$ cat src/rtl/ov5640_dvp_capture.sv
// OV5640 DVP capture: oversamples the raw sensor bus in the sys_clk domain,
// pairs bytes into RGB565 pixels and checks line/frame geometry.
module ov5640_dvp_capture #(
    parameter int H_ACTIVE = 640,
    parameter int V_ACTIVE = 480
) (
    input  logic        sys_clk,
    input  logic        sys_rst,
    input  logic        cam_pclk,
    input  logic        cam_vsync,
    input  logic        cam_href,
    input  logic [7:0]  cam_data,
    input  logic        capture_enable,
    output logic [15:0] pix_data,
    output logic        pix_valid,
    output logic        pix_sof,
    output logic        pix_eol,
    output logic        frame_done,
    output logic        line_err,
    output logic        frame_err,
    output logic [15:0] frame_cnt
);

    localparam int BW = $clog2(2*H_ACTIVE+2);
    localparam int PW = $clog2(H_ACTIVE+1);
    localparam int LW = $clog2(V_ACTIVE+2);

    localparam logic [BW-1:0] BYTE_FULL = BW'(2*H_ACTIVE);
    localparam logic [BW-1:0] BYTE_SAT  = BW'(2*H_ACTIVE+1);
    localparam logic [PW-1:0] PIX_FULL  = PW'(H_ACTIVE);
    localparam logic [PW-1:0] PIX_LAST  = PW'(H_ACTIVE-1);
    localparam logic [LW-1:0] LINE_FULL = LW'(V_ACTIVE);
    localparam logic [LW-1:0] LINE_SAT  = LW'(V_ACTIVE+1);

    typedef enum logic [1:0] {
        ST_IDLE,
        ST_WAIT_VS,
        ST_ACTIVE
    } state_t;

    state_t r_state;

    logic       r_pclk_s1, r_pclk_s2, r_pclk_s3;
    logic       r_href_s1, r_href_s2, r_href_s3;
    logic       r_vs_s1,   r_vs_s2,   r_vs_s3;
    logic [7:0] r_data_s1, r_data_s2;

    logic       w_pclk_rise, w_href_fall, w_vs_rise, w_vs_fall;

    logic       r_ev1_rise, r_ev1_href, r_ev1_hfall, r_ev1_vrise, r_ev1_vfall;
    logic [7:0] r_ev1_data;
    logic       r_ev2_rise, r_ev2_href, r_ev2_hfall, r_ev2_vrise, r_ev2_vfall;
    logic [7:0] r_ev2_data;

    logic [BW-1:0] r_byte_cnt;
    logic [PW-1:0] r_pix_cnt;
    logic [LW-1:0] r_line_cnt;
    logic          r_phase;
    logic [7:0]    r_hi_byte;
    logic          r_sof_pend;

    logic [15:0] r_pix_data;
    logic        r_pix_valid, r_pix_sof, r_pix_eol;
    logic        r_frame_done, r_line_err, r_frame_err;
    logic [15:0] r_frame_cnt;

    logic [LW-1:0] w_line_inc;
    logic [LW-1:0] w_lines_at_end;
    logic          w_pix_ok;

    assign w_pclk_rise = r_pclk_s2 & ~r_pclk_s3;
    assign w_href_fall = ~r_href_s2 & r_href_s3;
    assign w_vs_rise   = r_vs_s2 & ~r_vs_s3;
    assign w_vs_fall   = ~r_vs_s2 & r_vs_s3;

    assign w_line_inc     = (r_line_cnt == LINE_SAT) ? r_line_cnt : r_line_cnt + 1'b1;
    assign w_lines_at_end = r_ev2_hfall ? w_line_inc : r_line_cnt;
    assign w_pix_ok       = (r_pix_cnt < PIX_FULL) && (r_line_cnt < LINE_FULL);

    always_ff @(posedge sys_clk or negedge sys_rst) begin
        if (!sys_rst) begin
            r_pclk_s1 <= 1'b0;
            r_pclk_s2 <= 1'b0;
            r_pclk_s3 <= 1'b0;
            r_href_s1 <= 1'b0;
            r_href_s2 <= 1'b0;
            r_href_s3 <= 1'b0;
            r_vs_s1   <= 1'b0;
            r_vs_s2   <= 1'b0;
            r_vs_s3   <= 1'b0;
            r_data_s1 <= '0;
            r_data_s2 <= '0;
        end else begin
            r_pclk_s1 <= cam_pclk;
            r_pclk_s2 <= r_pclk_s1;
            r_pclk_s3 <= r_pclk_s2;
            r_href_s1 <= cam_href;
            r_href_s2 <= r_href_s1;
            r_href_s3 <= r_href_s2;
            r_vs_s1   <= cam_vsync;
            r_vs_s2   <= r_vs_s1;
            r_vs_s3   <= r_vs_s2;
            r_data_s1 <= cam_data;
            r_data_s2 <= r_data_s1;
        end
    end

    // Two alignment stages so every registered output lands exactly four
    // sys_clk edges after the raw input edge is first sampled.
    always_ff @(posedge sys_clk or negedge sys_rst) begin
        if (!sys_rst) begin
            r_ev1_rise  <= 1'b0;
            r_ev1_href  <= 1'b0;
            r_ev1_hfall <= 1'b0;
            r_ev1_vrise <= 1'b0;
            r_ev1_vfall <= 1'b0;
            r_ev1_data  <= '0;
            r_ev2_rise  <= 1'b0;
            r_ev2_href  <= 1'b0;
            r_ev2_hfall <= 1'b0;
            r_ev2_vrise <= 1'b0;
            r_ev2_vfall <= 1'b0;
            r_ev2_data  <= '0;
        end else begin
            r_ev1_rise  <= w_pclk_rise;
            r_ev1_href  <= r_href_s2;
            r_ev1_hfall <= w_href_fall;
            r_ev1_vrise <= w_vs_rise;
            r_ev1_vfall <= w_vs_fall;
            r_ev1_data  <= r_data_s2;
            r_ev2_rise  <= r_ev1_rise;
            r_ev2_href  <= r_ev1_href;
            r_ev2_hfall <= r_ev1_hfall;
            r_ev2_vrise <= r_ev1_vrise;
            r_ev2_vfall <= r_ev1_vfall;
            r_ev2_data  <= r_ev1_data;
        end
    end

    always_ff @(posedge sys_clk or negedge sys_rst) begin
        if (!sys_rst) begin
            r_state      <= ST_IDLE;
            r_byte_cnt   <= '0;
            r_pix_cnt    <= '0;
            r_line_cnt   <= '0;
            r_phase      <= 1'b0;
            r_hi_byte    <= '0;
            r_sof_pend   <= 1'b0;
            r_pix_data   <= '0;
            r_pix_valid  <= 1'b0;
            r_pix_sof    <= 1'b0;
            r_pix_eol    <= 1'b0;
            r_frame_done <= 1'b0;
            r_line_err   <= 1'b0;
            r_frame_err  <= 1'b0;
            r_frame_cnt  <= '0;
        end else begin
            r_pix_valid  <= 1'b0;
            r_pix_sof    <= 1'b0;
            r_pix_eol    <= 1'b0;
            r_frame_done <= 1'b0;
            r_line_err   <= 1'b0;
            r_frame_err  <= 1'b0;
            if (!capture_enable) begin
                r_state    <= ST_IDLE;
                r_phase    <= 1'b0;
                r_byte_cnt <= '0;
                r_pix_cnt  <= '0;
            end else begin
                case (r_state)
                    ST_IDLE: r_state <= ST_WAIT_VS;
                    ST_WAIT_VS: begin
                        if (r_ev2_vfall) begin
                            r_line_cnt <= '0;
                            r_byte_cnt <= '0;
                            r_pix_cnt  <= '0;
                            r_phase    <= 1'b0;
                            r_sof_pend <= 1'b1;
                            r_state    <= ST_ACTIVE;
                        end
                    end
                    ST_ACTIVE: begin
                        if (r_ev2_rise && r_ev2_href) begin
                            if (r_byte_cnt != BYTE_SAT)
                                r_byte_cnt <= r_byte_cnt + 1'b1;
                            if (!r_phase) begin
                                r_hi_byte <= r_ev2_data;
                                r_phase   <= 1'b1;
                            end else begin
                                r_phase <= 1'b0;
                                if (r_pix_cnt != PIX_FULL)
                                    r_pix_cnt <= r_pix_cnt + 1'b1;
                                if (w_pix_ok) begin
                                    r_pix_data  <= {r_hi_byte, r_ev2_data};
                                    r_pix_valid <= 1'b1;
                                    r_pix_sof   <= r_sof_pend;
                                    r_pix_eol   <= (r_pix_cnt == PIX_LAST);
                                    r_sof_pend  <= 1'b0;
                                end
                            end
                        end
                        // A falling HREF drops any dangling odd byte with the phase reset.
                        if (r_ev2_hfall) begin
                            r_line_err <= (r_byte_cnt != BYTE_FULL);
                            r_line_cnt <= w_line_inc;
                            r_byte_cnt <= '0;
                            r_pix_cnt  <= '0;
                            r_phase    <= 1'b0;
                        end
                        if (r_ev2_vrise) begin
                            r_frame_done <= 1'b1;
                            r_frame_cnt  <= r_frame_cnt + 1'b1;
                            r_frame_err  <= (w_lines_at_end != LINE_FULL);
                            r_state      <= ST_WAIT_VS;
                        end
                    end
                    default: r_state <= ST_IDLE;
                endcase
            end
        end
    end

    assign pix_data   = r_pix_data;
    assign pix_valid  = r_pix_valid;
    assign pix_sof    = r_pix_sof;
    assign pix_eol    = r_pix_eol;
    assign frame_done = r_frame_done;
    assign line_err   = r_line_err;
    assign frame_err  = r_frame_err;
    assign frame_cnt  = r_frame_cnt;

endmodule

$ cat config.mk
export PLATFORM = asap7
export DESIGN_NAME = ov5640_dvp_capture
export DESIGN_NICKNAME = d
export VERILOG_FILES = /design/src/rtl/ov5640_dvp_capture.sv
export SDC_FILE = /design/constraint.sdc
export NUM_CORES = 1
export LEC_CHECK = 0
export ABC_AREA = 0
export BUFFER_PORTS_ARGS = -buffer_cell BUFx2_ASAP7_75t_R
export CELL_PAD_IN_SITES_DETAIL_PLACEMENT = 1
export CELL_PAD_IN_SITES_GLOBAL_PLACEMENT = 2
export CORE_UTILIZATION = 46
export CORNER = TC
export CTS_CLUSTER_DIAMETER = 5
export CTS_CLUSTER_SIZE = 30
export DETAILED_ROUTE_END_ITERATION = 6
export PLACE_DENSITY = 0.88
export SKIP_LAST_GASP = 1
export SLEW_MARGIN = 20
export SYNTH_ARGS = -nofsm -noshare
export SYNTH_HDL_FRONTEND = slang
export SYNTH_SLANG_ARGS = --single-unit
$ cat constraint.sdc
# times in ps, capacitances in fF
create_clock -name sys_clk -period 500 [get_ports sys_clk]
set_input_delay 100 -clock sys_clk [delete_from_list [all_inputs] [get_ports sys_clk]]
set_output_delay 100 -clock sys_clk [all_outputs]
set_load 2 [all_outputs]
# ---- Word level (Yosys, flattened, before mapping)
# Index checks and enable logic that the tools add are counted.
dict set report classes {
  add_sub_neg 4
  order_cmp 2
  eq_ne 19
  muxes 56
  bitwise 9
  reduce_logical 13
}
# op count
set op_table {}
lappend op_table {{$mux 10} 6}
lappend op_table {{$mux 11} 5}
lappend op_table {{$mux 1} 33}
lappend op_table {{$mux 9} 3}
lappend op_table {{$ne 11x11->1 const B} 2}
lappend op_table {{$pmux 11 s2} 1}
lappend op_table {{$pmux 10 s2} 1}
lappend op_table {{$pmux 9 s2} 1}
lappend op_table {{$add 16x1->16 const B} 1}
lappend op_table {{$ne 4x4->1 const B} 4}
lappend op_table {{$add 11x1->11 const B} 1}
lappend op_table {{$add 10x1->10 const B} 1}
lappend op_table {{$eq 10x10->1 const B} 1}
lappend op_table {{$lt 10x10->1 const B} 1}
lappend op_table {{$ne 10x10->1 const B} 1}
lappend op_table {{$reduce_and 5->1} 2}
lappend op_table {{$add 9x1->9 const B} 1}
lappend op_table {{$eq 9x9->1 const B} 1}
lappend op_table {{$lt 9x9->1 const B} 1}
lappend op_table {{$ne 9x9->1 const B} 1}
lappend op_table {{$reduce_and 3->1} 3}
lappend op_table {{$ne 2x2->1 const B} 4}
lappend op_table {{$reduce_and 4->1} 2}
lappend op_table {{$mux 2} 3}
lappend op_table {{other kinds (13)} 23}
dict set report totals {
  register_bits 130
  inputBits 14
  output_inout_bits 38
  word_cells 140
}

# ---- Depth between registers and ports, before layout
# Gate-level depths: netlist of run 1.
dict set report depth {
  depth_word 7
  ltp_mapped 9
  ltp_nobuf 5
}

# ---- Worst setup path before layout of run 1
# OpenSTA, ideal clock, no wires.
dict set report synth_path {
  kind {register -> register}
  start {reg r_ev2_vrise}
  end {reg r_frame_cnt[15] (netlist: frame_cnt[15])}
  setup_time_ps 26.2
  arrival_ps 322.3
  required_ps 473.8
  setup_slack_ps 151.5
  stages_incl_launch_ff 7
  path_buffers 1
  synth_period_minus_slack_ps 348.5
  cell_sequence {DFFASRHQNx1 -> OR5x1 -> OR5x1 -> BUFx3 -> OR5x1 -> OR4x1 -> XNOR2x1}
}
dict set report synth_between {
  elab_chain_cells 1
}
# element line
set synth_rtl {}
lappend synth_rtl {{start: declaration} 52} ;# logic r_ev2_rise, r_ev2_href, r_ev2_hfall, r_ev2_vrise, r_ev2_vfall;
lappend synth_rtl {{start signal: assignment} 134} ;# r_ev2_vrise <= r_ev1_vrise;
lappend synth_rtl {{$reduce_and 3->1 (no line)} -}
lappend synth_rtl {{end signal: assignment} 212} ;# r_frame_cnt <= r_frame_cnt + 1'b1;
lappend synth_rtl {{end: declaration} 65} ;# logic [15:0] r_frame_cnt;
# Every way passes these cells.
# A chain may end at the register's enable or synchronous reset.

# ---- Worst setup path after layout of run 1
dict set report layout_path {
  start {reg r_state[1]}
  end {reg r_pix_eol (netlist: pix_eol)}
}
dict set report layout_between {
  elab_chain_cells 3
}
# element line
set layout_rtl {}
lappend layout_rtl {{start: declaration} 41} ;# state_t r_state;
lappend layout_rtl {{start signal: assignment} 142} ;# r_state <= ST_IDLE;
lappend layout_rtl {{start signal: assignment} 165} ;# r_state <= ST_IDLE;
lappend layout_rtl {{start signal: assignment} 171} ;# ST_IDLE: r_state <= ST_WAIT_VS;
lappend layout_rtl {{$eq 2x2->1} 170} ;# case (r_state)
lappend layout_rtl {{$mux 1} 170}
lappend layout_rtl {{$mux 1} 164} ;# if (!capture_enable) begin
lappend layout_rtl {{end signal: assignment} 197} ;# r_pix_eol <= (r_pix_cnt == PIX_LAST);
lappend layout_rtl {{end: declaration} 63} ;# logic r_pix_valid, r_pix_sof, r_pix_eol;
# Every way passes these cells.

==> run_results.csv, run 1 <==
group,metric,value,unit
outcome,status,"completed",
clocking,cts_setup_buffers,0,
clocking,clock-sinks,130,
critical_path,cp-end-kind,"flip-flop",
route,drt_wl_total,1320,um
synthesis,async_flop_share,100,%
route,drc,0,
timing,setup_slack,104,ps
place,numPortBuffers,51,
timing,slew_headroom,35.3,%
synthesis,synth-seq-area-share,62.1,%
route,ant_nets,0,
timing,rsz0062_at_grt,"no",
timing,report.final.slew_viol_count,0,
grt,overflow,0,
clocking,cts_tree,"built",
timing,fin_setup_tns,0,ps
place,dpl.cell_count,741,
critical_path,cp.required,561,ps
route,drtIter0Drc,157,
critical_path,r2r_setup_slack,104,ps
grt,grt_pass1_vias,4624,
clocking,insertion_delay,83,ps
min_path,holdPathEnd,"r_href_s1",
critical_path,critical_path_arrival,457,ps
power,powerDensity,6310,nW/um2
cells_and_area,utilization,56.4,%
critical_path,critPathKind,"flip-flop to flip-flop",
timing,final-setup-viol-count,0,
grt,grt_pass1_wl,2200,um
route,vias,4810,
clocking,cts_buffers,17,
power,p_leak,63.9,nW
route,wire_per_inst,1.72,um
route,first_pass_iters,3,
grt,track_usage,7.47,%
critical_path,cp_slowest_cell,"DFFASRHQNx1",
cells_and_area,diodes,0,
place,gp_congestion,0.555,
synthesis,synth-seq-cells,130,
die,die-height,15.1,um
die,core_area,169,um2
die,start_util,46.8,%
critical_path,crit_path_start,"r_state[1]",
synthesis,syn_area,79.3,um2
critical_path,reg2reg_from,"r_state[1]",
critical_path,cp_max_fo,36,
cells_and_area,seq_area,49.3,um2
route,viasPerCell,6.24,
critical_path,cpLargestDelayFamily,"simple AND/OR/NAND/NOR gates",
cells_and_area,final_cell_mix,"DFFASRHQNx1 (130), TIEHIx1 (130), INVx1 (95)",
die,fp.dieArea,229,um2
cells_and_area,drive_gt1_share,24.1,%
timing,worstMarginPinSlew,207,ps
die,die_x,15.1,um
cells_and_area,final_cell_count_no_fill,771,
clocking,postCtsResizedCells,0,
critical_path,r2r_cells,5,
synthesis,synth_warnings,1,
min_path,hold_path.class,"input pin to flip-flop",
timing,fin_crit,396,ps
place,dp_slack,114,ps
synthesis,synth_cells,481,
clocking,clockRootBuffer,"BUFx4",
die,ios,52,
timing,fmax,2530,MHz
power,peakVddDrop,1930,uV
critical_path,reg2reg_to,"pix_eol",
die,core.rowCount,48,
timing,skew,5.33,ps
synthesis,ys.flop_type,"DFFASRHQNx1",
critical_path,slowest_delay,84,ps
critical_path,cp_cell_sequence,"INVx1 > AND3x1 > AND4x1 > BUFx3 > AND5x1",
critical_path,start_kind,"flip-flop",
synthesis,synth_area_per_cell,0.165,um2
min_path,holdPathStages,1,
grt,grt_max_degree,67,
timing,period_share,79.2,%
synthesis,ys_types,27,
clocking,clk_pin_slew_worst_paths,15,ps
clocking,clockBufferDepth,2,
cells_and_area,synthToLayoutAreaGrowth,20.5,%
cells_and_area,nFillCells,1117,
clocking,h-tree-depth,4,
min_path,min_from,"cam_href",
place,dp_hpwl,944,um
critical_path,path_buf_inv,2,
timing,hold_violations,0,
cells_and_area,finalNetCount,678,
cells_and_area,multiInputGateArea,24.5,um2
job,cap_violations,0,
clocking,holdBufCountCts,0,
## worst max path at each step
stage                          to  cells past startpoint
floorplan           frame_cnt[15]                      6
global placement          pix_eol                      5
detailed placement        pix_eol                      5
CTS                       pix_eol                      5
global route              pix_eol                      5
finish                    pix_eol                      5
## registers in the layout (all words and copies together) (netlist names), 2 cells and up
register,flops
frame_cnt,16
r_data_s2,8
pix_data,16
r_byte_cnt,11
r_hi_byte,8
r_pix_cnt,10
r_line_cnt,9
r_ev2_data,8
r_data_s1,8
r_state,2
r_ev1_data,8
## cells by family after synthesis
family                    synth area share [%]
AOI/OAI and AO/OA                         12.7
xor gates and xnor gates                  3.27
buffers and inverters                     6.91
DFF                                       62.1
other                                   0.0551
and+or+nand+nor                           15.0
## routing by layer
metal / share of wire, % / vias to the layer above / GRT usage [%] / wire length [um]
M7: 0 / - / 0 / 0
M6: 0 / 0 / 0 / 0
M5: 2.8 / 0 / 2.63 / 37
M4: 7.3 / 46 / 2.81 / 97
M3: 52 / 224 / 15.0 / 691
M2: 38 / 2757 / 16.2 / 497
M1: - / 1783 / - / -
## Yosys cell counts, types with 13 or more instances
cell type | n | area (um2)
BUFx2 | 17 | 1.24
OR4x1 | 16 | 1.63
OA21x2 | 22 | 2.25
AND3x1 | 14 | 1.22
INVx1 | 95 | 4.16
DFFASRHQNx1 | 130 | 49.3
AND2x2 | 24 | 2.10
OR3x1 | 18 | 1.57
OAI21x1 | 22 | 2.57
AO21x1 | 16 | 1.40
AOI21x1 | 14 | 1.63
NAND2x1 | 23 | 2.01
XNOR2x2 | 13 | 2.08
## cell type report
cell class,count,share of cell area [%]
Sequential cell,130,51.6
Multi-Input combinational cell,237,25.7
Tie cell,130,5.95
Clock buffer,24,4.79
Inverter,95,4.35
Timing Repair Buffer,53,4.21
Tap cell,96,2.93
Clock inverter,6,0.549
## worst reg2reg max path, stage delays in order, from the launching register on
cell and delay (ps):
DFFASRHQNx1 84, INVx1 43, AND3x1 78, AND4x1 45, BUFx3 51, AND5x1 74
## metrics by stage
stage	hold WS [ps]	total power, mW	area (um2)
floorplan	46.6	0.280	85.0
global placement	46.7	0.294	90.5
detailed placement	47.3	0.295	90.5
CTS	14.5	0.607	95.6
global route	10.0	0.622	95.6
finish	17.8	0.603	95.6
## report_power, final
| group | internal (mW) | switching [mW] | total [mW] |
|---|---|---|---|
| sequential | 0.230 | 0.0145 | 0.245 |
| clock | 0.192 | 0.121 | 0.313 |
| combinational | 0.0169 | 0.0289 | 0.0458 |
(Power assumes the default switching activity.)
==> run 2: changes to the inputs <==
ABC_AREA = 1   (was 0)
CORE_UTILIZATION = 38   (was 46)
PLACE_DENSITY = 0.78   (was 0.88)
clock period = 330 ps   (was 500 ps; I/O delays follow)
==> run 2 against run 1 <==
Against the previous run:
- the flow now finishes with violations (hold timing)
- cell count increased by 15%
- routed wire length rose by 11%
- highest routed layer unchanged
- fmax rose by 34%
- largest power group unchanged
- critical path depth rose by 3
- critical endpoint is now frame_cnt[9]
- register-to-register slack worse by 70 ps
==> run_results.csv, run 2 <==
group,metric,value,unit
clocking,cts_setup_buffers,0,
grt,track_usage,6.57,%
synthesis,synth-seq-area-share,57.4,%
timing,fin_crit,295,ps
power,switchingPower,0.297,mW
clocking,insertion_delay,83,ps
clocking,postCtsResizedCells,0,
clocking,clockBufferDepth,2,
die,ios,52,
grt,grt_pass1_vias,5131,
clocking,clock-sinks,130,
grt,grt_max_degree,62,
die,die-height,17.0,um
synthesis,synth_cells,544,
critical_path,critPathKind,"flip-flop to flip-flop",
power,p_int,0.723,mW
cells_and_area,synthToLayoutAreaGrowth,23.1,%
route,vias,5102,
timing,whs,-2.83,ps
die,start_util,38.6,%
synthesis,ys_types,37,
min_path,hold_path.class,"input pin to asynchronous set/reset pin",
synthesis,syn_area,85.8,um2
cells_and_area,final_cell_count_no_fill,890,
synthesis,synth_comb_area_leader,"simple AND/OR/NAND/NOR gates",
route,viasPerCell,5.73,
timing,report.final.slew_viol_count,0,
timing,skew,5.08,ps
die,core.rowCount,55,
outcome,violations,"hold timing",
critical_path,cp.required,393,ps
timing,rsz0062_at_grt,"no",
critical_path,cp-end-kind,"flip-flop",
timing,period_share,89.5,%
route,first_pass_iters,4,
die,core_area,222,um2
power,seqPwrFrac,39.4,%
synthesis,synth_area_per_cell,0.158,um2
power,powerDensity,9650,nW/um2
critical_path,start_kind,"flip-flop",
cells_and_area,seq_area,49.3,um2
synthesis,synth_fa_ha_area_share,0,%
cells_and_area,multiInputGateArea,29.8,um2
synthesis,synth-xor-area-share,5.23,%
place,numPortBuffers,51,
timing,final-setup-viol-count,0,
synthesis,post-synth-top-count-cell,"DFFASRHQNx1",
clocking,cts_tree,"built",
power,power_frac_comb,11.7,%
cells_and_area,drive_gt1_share,22.1,%
clocking,clockRootBuffer,"BUFx4",
die,fp.dieArea,290,um2
clocking,holdBufCountCts,21,
synthesis,synthSimpleGateAreaFrac,17.6,%
power,p_leak,75.0,nW
synthesis,ys.flop_type,"DFFASRHQNx1",
synthesis,synth_largest_area_cell,"DFFASRHQNx1",
synthesis,synth_compound_area_share,11.9,%
cells_and_area,diodes,0,
power,total_power,1.02,mW
synthesis,synth_top_area_share,57.4,%
timing,fin_setup_tns,0,ps
synthesis,synth_warnings,1,
synthesis,synthTopCellsByCount,"DFFASRHQNx1 (130), INVx1 (119), NOR2x1 (58), AO21x1 (36), OAI21x1 (34)",
route,ant_nets,0,
synthesis,synth_area_leaders,"DFFASRHQNx1 (57%), INVx1 (6.1%), NOR2x1 (5.9%), XOR2x2 (4.7%), OAI21x1 (4.6%)",
route,drt_wl_total,1460,um
timing,worstMarginPinSlew,212,ps
route,drc,0,
timing,slew_headroom,33.8,%
die,die_x,17.0,um
clocking,cts_buffers,17,
cells_and_area,final_cell_mix,"DFFASRHQNx1 (130), TIEHIx1 (130), INVx1 (119)",
place,gp_congestion,0.551,
cells_and_area,finalNetCount,781,
route,wire_per_inst,1.64,um
power,peakVddDrop,2920,uV
power,swShare,29.1,%
place,dpl.cell_count,836,
job,cap_violations,0,
critical_path,cp_max_fo,4,
place,dp_hpwl,1050,um
synthesis,async_flop_share,100,%
power,p_clk_share,48.9,%
timing,fmax,3390,MHz
grt,grt_pass1_wl,2430,um
critical_path,critical_path_arrival,359,ps
outcome,status,"finished with violations",
cells_and_area,nFillCells,1460,
synthesis,synth-seq-cells,130,
route,drtIter0Drc,123,
grt,overflow,0,
timing,hold_violations,1,
clocking,h-tree-depth,4,
critical_path,r2r_cells,8,
clocking,clk_pin_slew_worst_paths,16,ps
-- run 2: cell types whose count changed in the layout (fill, tap and decap cells not counted), moves of 12 or more --
cell and delta:
BUFx2 +22, XOR2x2 +24, NOR2x1 +47, INVx1 +24
OA21x2 -20, AO21x1 +20, OAI21x1 +12, AND2x2 -12
OR4x1 -15
-- run 2: final cells by class --
type	instances	area share [%]
tie cells	130	5.38
inverters	122	5.19
flip-flops and latches	130	46.7
repair buffers	88	6.42
multi-input cells	278	28.2
well taps	110	3.04
clock inverters	8	0.718
clock buffers	24	4.39
-- run 2: per-layer routing --
layer | track usage (%) | vias to the layer above | part of all wire (%) | wire length [um]
M7 | 0 | - | 0 | 0
M6 | 0 | 0 | 0 | 0
M5 | 2.19 | 0 | 3.1 | 46
M4 | 2.14 | 50 | 5.5 | 80
M3 | 13.6 | 165 | 52 | 753
M2 | 14.3 | 2895 | 40 | 582
M1 | - | 1992 | - | -
-- run 2: path summary, 6_finish.rpt --
kind	start	end	slack, ps
min in group sys_clk	capture_enable	r_state[0]	14
worst max-delay path	r_state[0]	frame_cnt[9]	35
worst min register to register	r_ev1_data[7]	r_ev2_data[7]	42
worst min-delay path	sys_rst	line_err	-3
max in group asynchronous	sys_rst	r_data_s1[5]	188
worst max register to register	r_state[0]	frame_cnt[9]	35
-- run 2: stage by stage --
stage	utilization, %	setup WS (ps)	cell area, um2
5_1_grt	47.5	22.7	106
6_report	47.5	34.7	106
2_1_floorplan	-	16.4	91.5
3_3_place_gp	44.4	37.1	98.6
4_1_cts	47.5	32.9	106
3_5_place_dp	44.4	34.0	98.6
-- run 2: power groups by stage --
stage,clock [mW],combinational (mW),sequential [mW]
4_1_cts,0.506,0.120,0.402
3_3_place_gp,0,0.115,0.409
6_report,0.498,0.120,0.401
2_1_floorplan,0,0.0886,0.406
3_5_place_dp,0,0.116,0.409
5_1_grt,0.521,0.127,0.403
-- run 2: logic make-up after synthesis --
logic type,count (synthesis)
flops,130
compound gates,94
buf+inv,135
simple gates,156
other cells,1
xor+xnor,28
-- run 2: critical path, stage by stage, from the launching register on --
cell and delay [ps]:
DFFASRHQNx1 69, INVx3 16, NOR2x2 14, AND3x1 35, NAND3x1 17, NOR2x1 25, AND3x1 48, NAND2x1 15
XOR2x2 34
==> run 3: changes to the inputs <==
ABC_AREA = unset   (was 1)
==> run 3 against run 2 <==
Against the previous run:
- the run now ends clean
- cell count fell by 8.0%
- global-route usage down 0.24 points
- final area decreased by 5.6%
- critical path depth is 3 lower
- worst setup slack worse by 24 ps
- worst hold slack improved by 12 ps
- sequential power down 8.0%
- critical endpoint is now frame_cnt[15]
==> run_results.csv, run 3 (synthesis gave the netlist of run 1 again) <==
group,metric,value,unit
outcome,status,"completed",
power,switchingPower,0.285,mW
critical_path,critical_path_arrival,381,ps
die,fp.dieArea,271,um2
critical_path,path_buf_inv,0,
clocking,clock-sinks,130,
route,wl_m4,95,um
power,power_frac_comb,8.6,%
route,drtIter0Drc,140,
route,m3_length,658,um
critical_path,r2r_cells,5,
critical_path,cp_slowest_cell,"DFFASRHQNx1",
place,numPortBuffers,51,
place,dpl_cell_area,92.0,um2
clocking,holdBufCountCts,23,
critical_path,reg2reg_from,"frame_cnt[1]",
power,powerDensity,9160,nW/um2
clocking,clockBufferDepth,2,
place,gp_congestion,0.565,
place,dp_hpwl,935,um
die,core_area,206,um2
route,vias,4828,
critical_path,cp_cell_sequence,"OR5x1 > OR5x1 > OR5x1 > OR4x1 > XNOR2x1",
critical_path,critPathKind,"flip-flop to flip-flop",
cells_and_area,finalNetCount,714,
clocking,postCtsResizedCells,0,
clocking,cts_buffers,17,
timing,worstMarginPinSlew,167,ps
clocking,h-tree-depth,4,
die,core.rowCount,53,
critical_path,slowest_delay,65,ps
critical_path,cp.required,392,ps
grt,grt_pass1_vias,4692,
die,ios,52,
route,drt_wl_total,1320,um
route,viasPerCell,5.89,
power,peakVddDrop,3260,uV
critical_path,reg2reg_to,"frame_cnt[15]",
timing,setup_slack,10.8,ps
grt,overflow,0,
cells_and_area,synthToLayoutAreaGrowth,25.7,%
timing,slew_headroom,47.8,%
route,drc,0,
grt,grt_pass1_wl,2200,um
die,die-height,16.4,um
timing,fin_crit,319,ps
critical_path,cp-end-kind,"flip-flop",
timing,period_share,96.7,%
critical_path,cpMostUsedCell,"OR5x1",
critical_path,cp_max_fo,4,
cells_and_area,final_cell_mix,"DFFASRHQNx1 (130), TIEHIx1 (130), INVx1 (95)",
power,p_leak,67.5,nW
cells_and_area,final_area,99.7,um2
place,dp_slack,8.24,ps
min_path,hold_path.class,"input pin to asynchronous set/reset pin",
job,cap_violations,0,
grt,grt_max_degree,75,
clocking,insertion_delay,83,ps
timing,final-setup-viol-count,0,
power,p_clk_share,51.0,%
cells_and_area,drive_gt1_share,28.2,%
critical_path,r2r_setup_slack,11,ps
clocking,clockRootBuffer,"BUFx4",
cells_and_area,diodes,0,
timing,report.final.slew_viol_count,0,
timing,fmax,3130,MHz
critical_path,start_kind,"flip-flop",
grt,track_usage,6.34,%
clocking,clk_pin_slew_worst_paths,16,ps
route,wire_per_inst,1.61,um
power,swShare,31.2,%
clocking,cts_tree,"built",
timing,rsz0062_at_grt,"no",
timing,hold_violations,0,
route,first_pass_iters,3,
power,seqPwrFrac,40.4,%
route,ant_nets,0,
die,start_util,38.5,%
power,p_int,0.628,mW
clocking,cts_setup_buffers,0,
critical_path,cpLargestDelayFamily,"simple AND/OR/NAND/NOR gates",
route,drt-m2-wl,531,um
timing,skew,5.38,ps
die,die_x,16.4,um
-- run 3: worst max-delay path by stage --
stage                       startpoint            end  slack, ps  depth (start not counted)
after detailed placement  frame_cnt[1]  frame_cnt[15]          8                          5
after CTS                 frame_cnt[1]  frame_cnt[15]         10                          5
after global routing      frame_cnt[1]  frame_cnt[15]          4                          5
final                     frame_cnt[1]  frame_cnt[15]         11                          5
after global placement    frame_cnt[1]  frame_cnt[15]         16                          5
after floorplan           frame_cnt[0]  frame_cnt[15]         -8                          6
-- run 3: power groups by stage --
stage | logic [mW] | registers [mW] | clock network (mW)
floorplan | 0.0542 | 0.370 | 0
global placement | 0.0735 | 0.376 | 0
detailed placement | 0.0740 | 0.376 | 0
CTS | 0.0790 | 0.369 | 0.474
global route | 0.0844 | 0.370 | 0.489
finish | 0.0788 | 0.369 | 0.466
-- run 3: per-stage QoR --
step | power [mW] | setup TNS (ps) | util, % | cells | hold slack (ps)
after floorplan | 0.425 | -9.93 | - | 610 | 44.8
after global placement | 0.449 | 0 | 44.6 | 764 | 46.6
after detailed placement | 0.450 | 0 | 44.6 | 764 | 47.1
after CTS | 0.921 | 0 | 48.3 | 819 | 7.43
after global routing | 0.943 | 0 | 48.3 | 819 | 5.05
final | 0.913 | 0 | 48.3 | 819 | 8.88
-- run 3: layout make-up --
cell class / count / area, um2
Fill cell: 1300 / 107
Sequential cell: 130 / 49.3
Multi-Input combinational cell: 237 / 24.5
Timing Repair Buffer: 89 / 6.91
Tie cell: 130 / 5.69
Inverter: 95 / 4.16
Clock buffer: 18 / 3.54
Tap cell: 106 / 3.09
Clock inverter: 14 / 2.51
-- run 3: worst reg2reg max path, stage delays in order (launching register included) --
cell	delay [ps]
DFFASRHQNx1	65
OR5x1	57
OR5x1	53
OR5x1	61
OR4x1	48
XNOR2x1	15
-- run 3: layer usage --
metal / global-route usage [%] / share of wire, % / vias up
M7: 0 / 0 / -
M6: 0 / 0 / 0
M5: 2.17 / 2.6 / 0
M4: 2.65 / 7.2 / 36
M3: 12.4 / 50 / 176
M2: 14.1 / 40 / 2758
M1: - / - / 1858
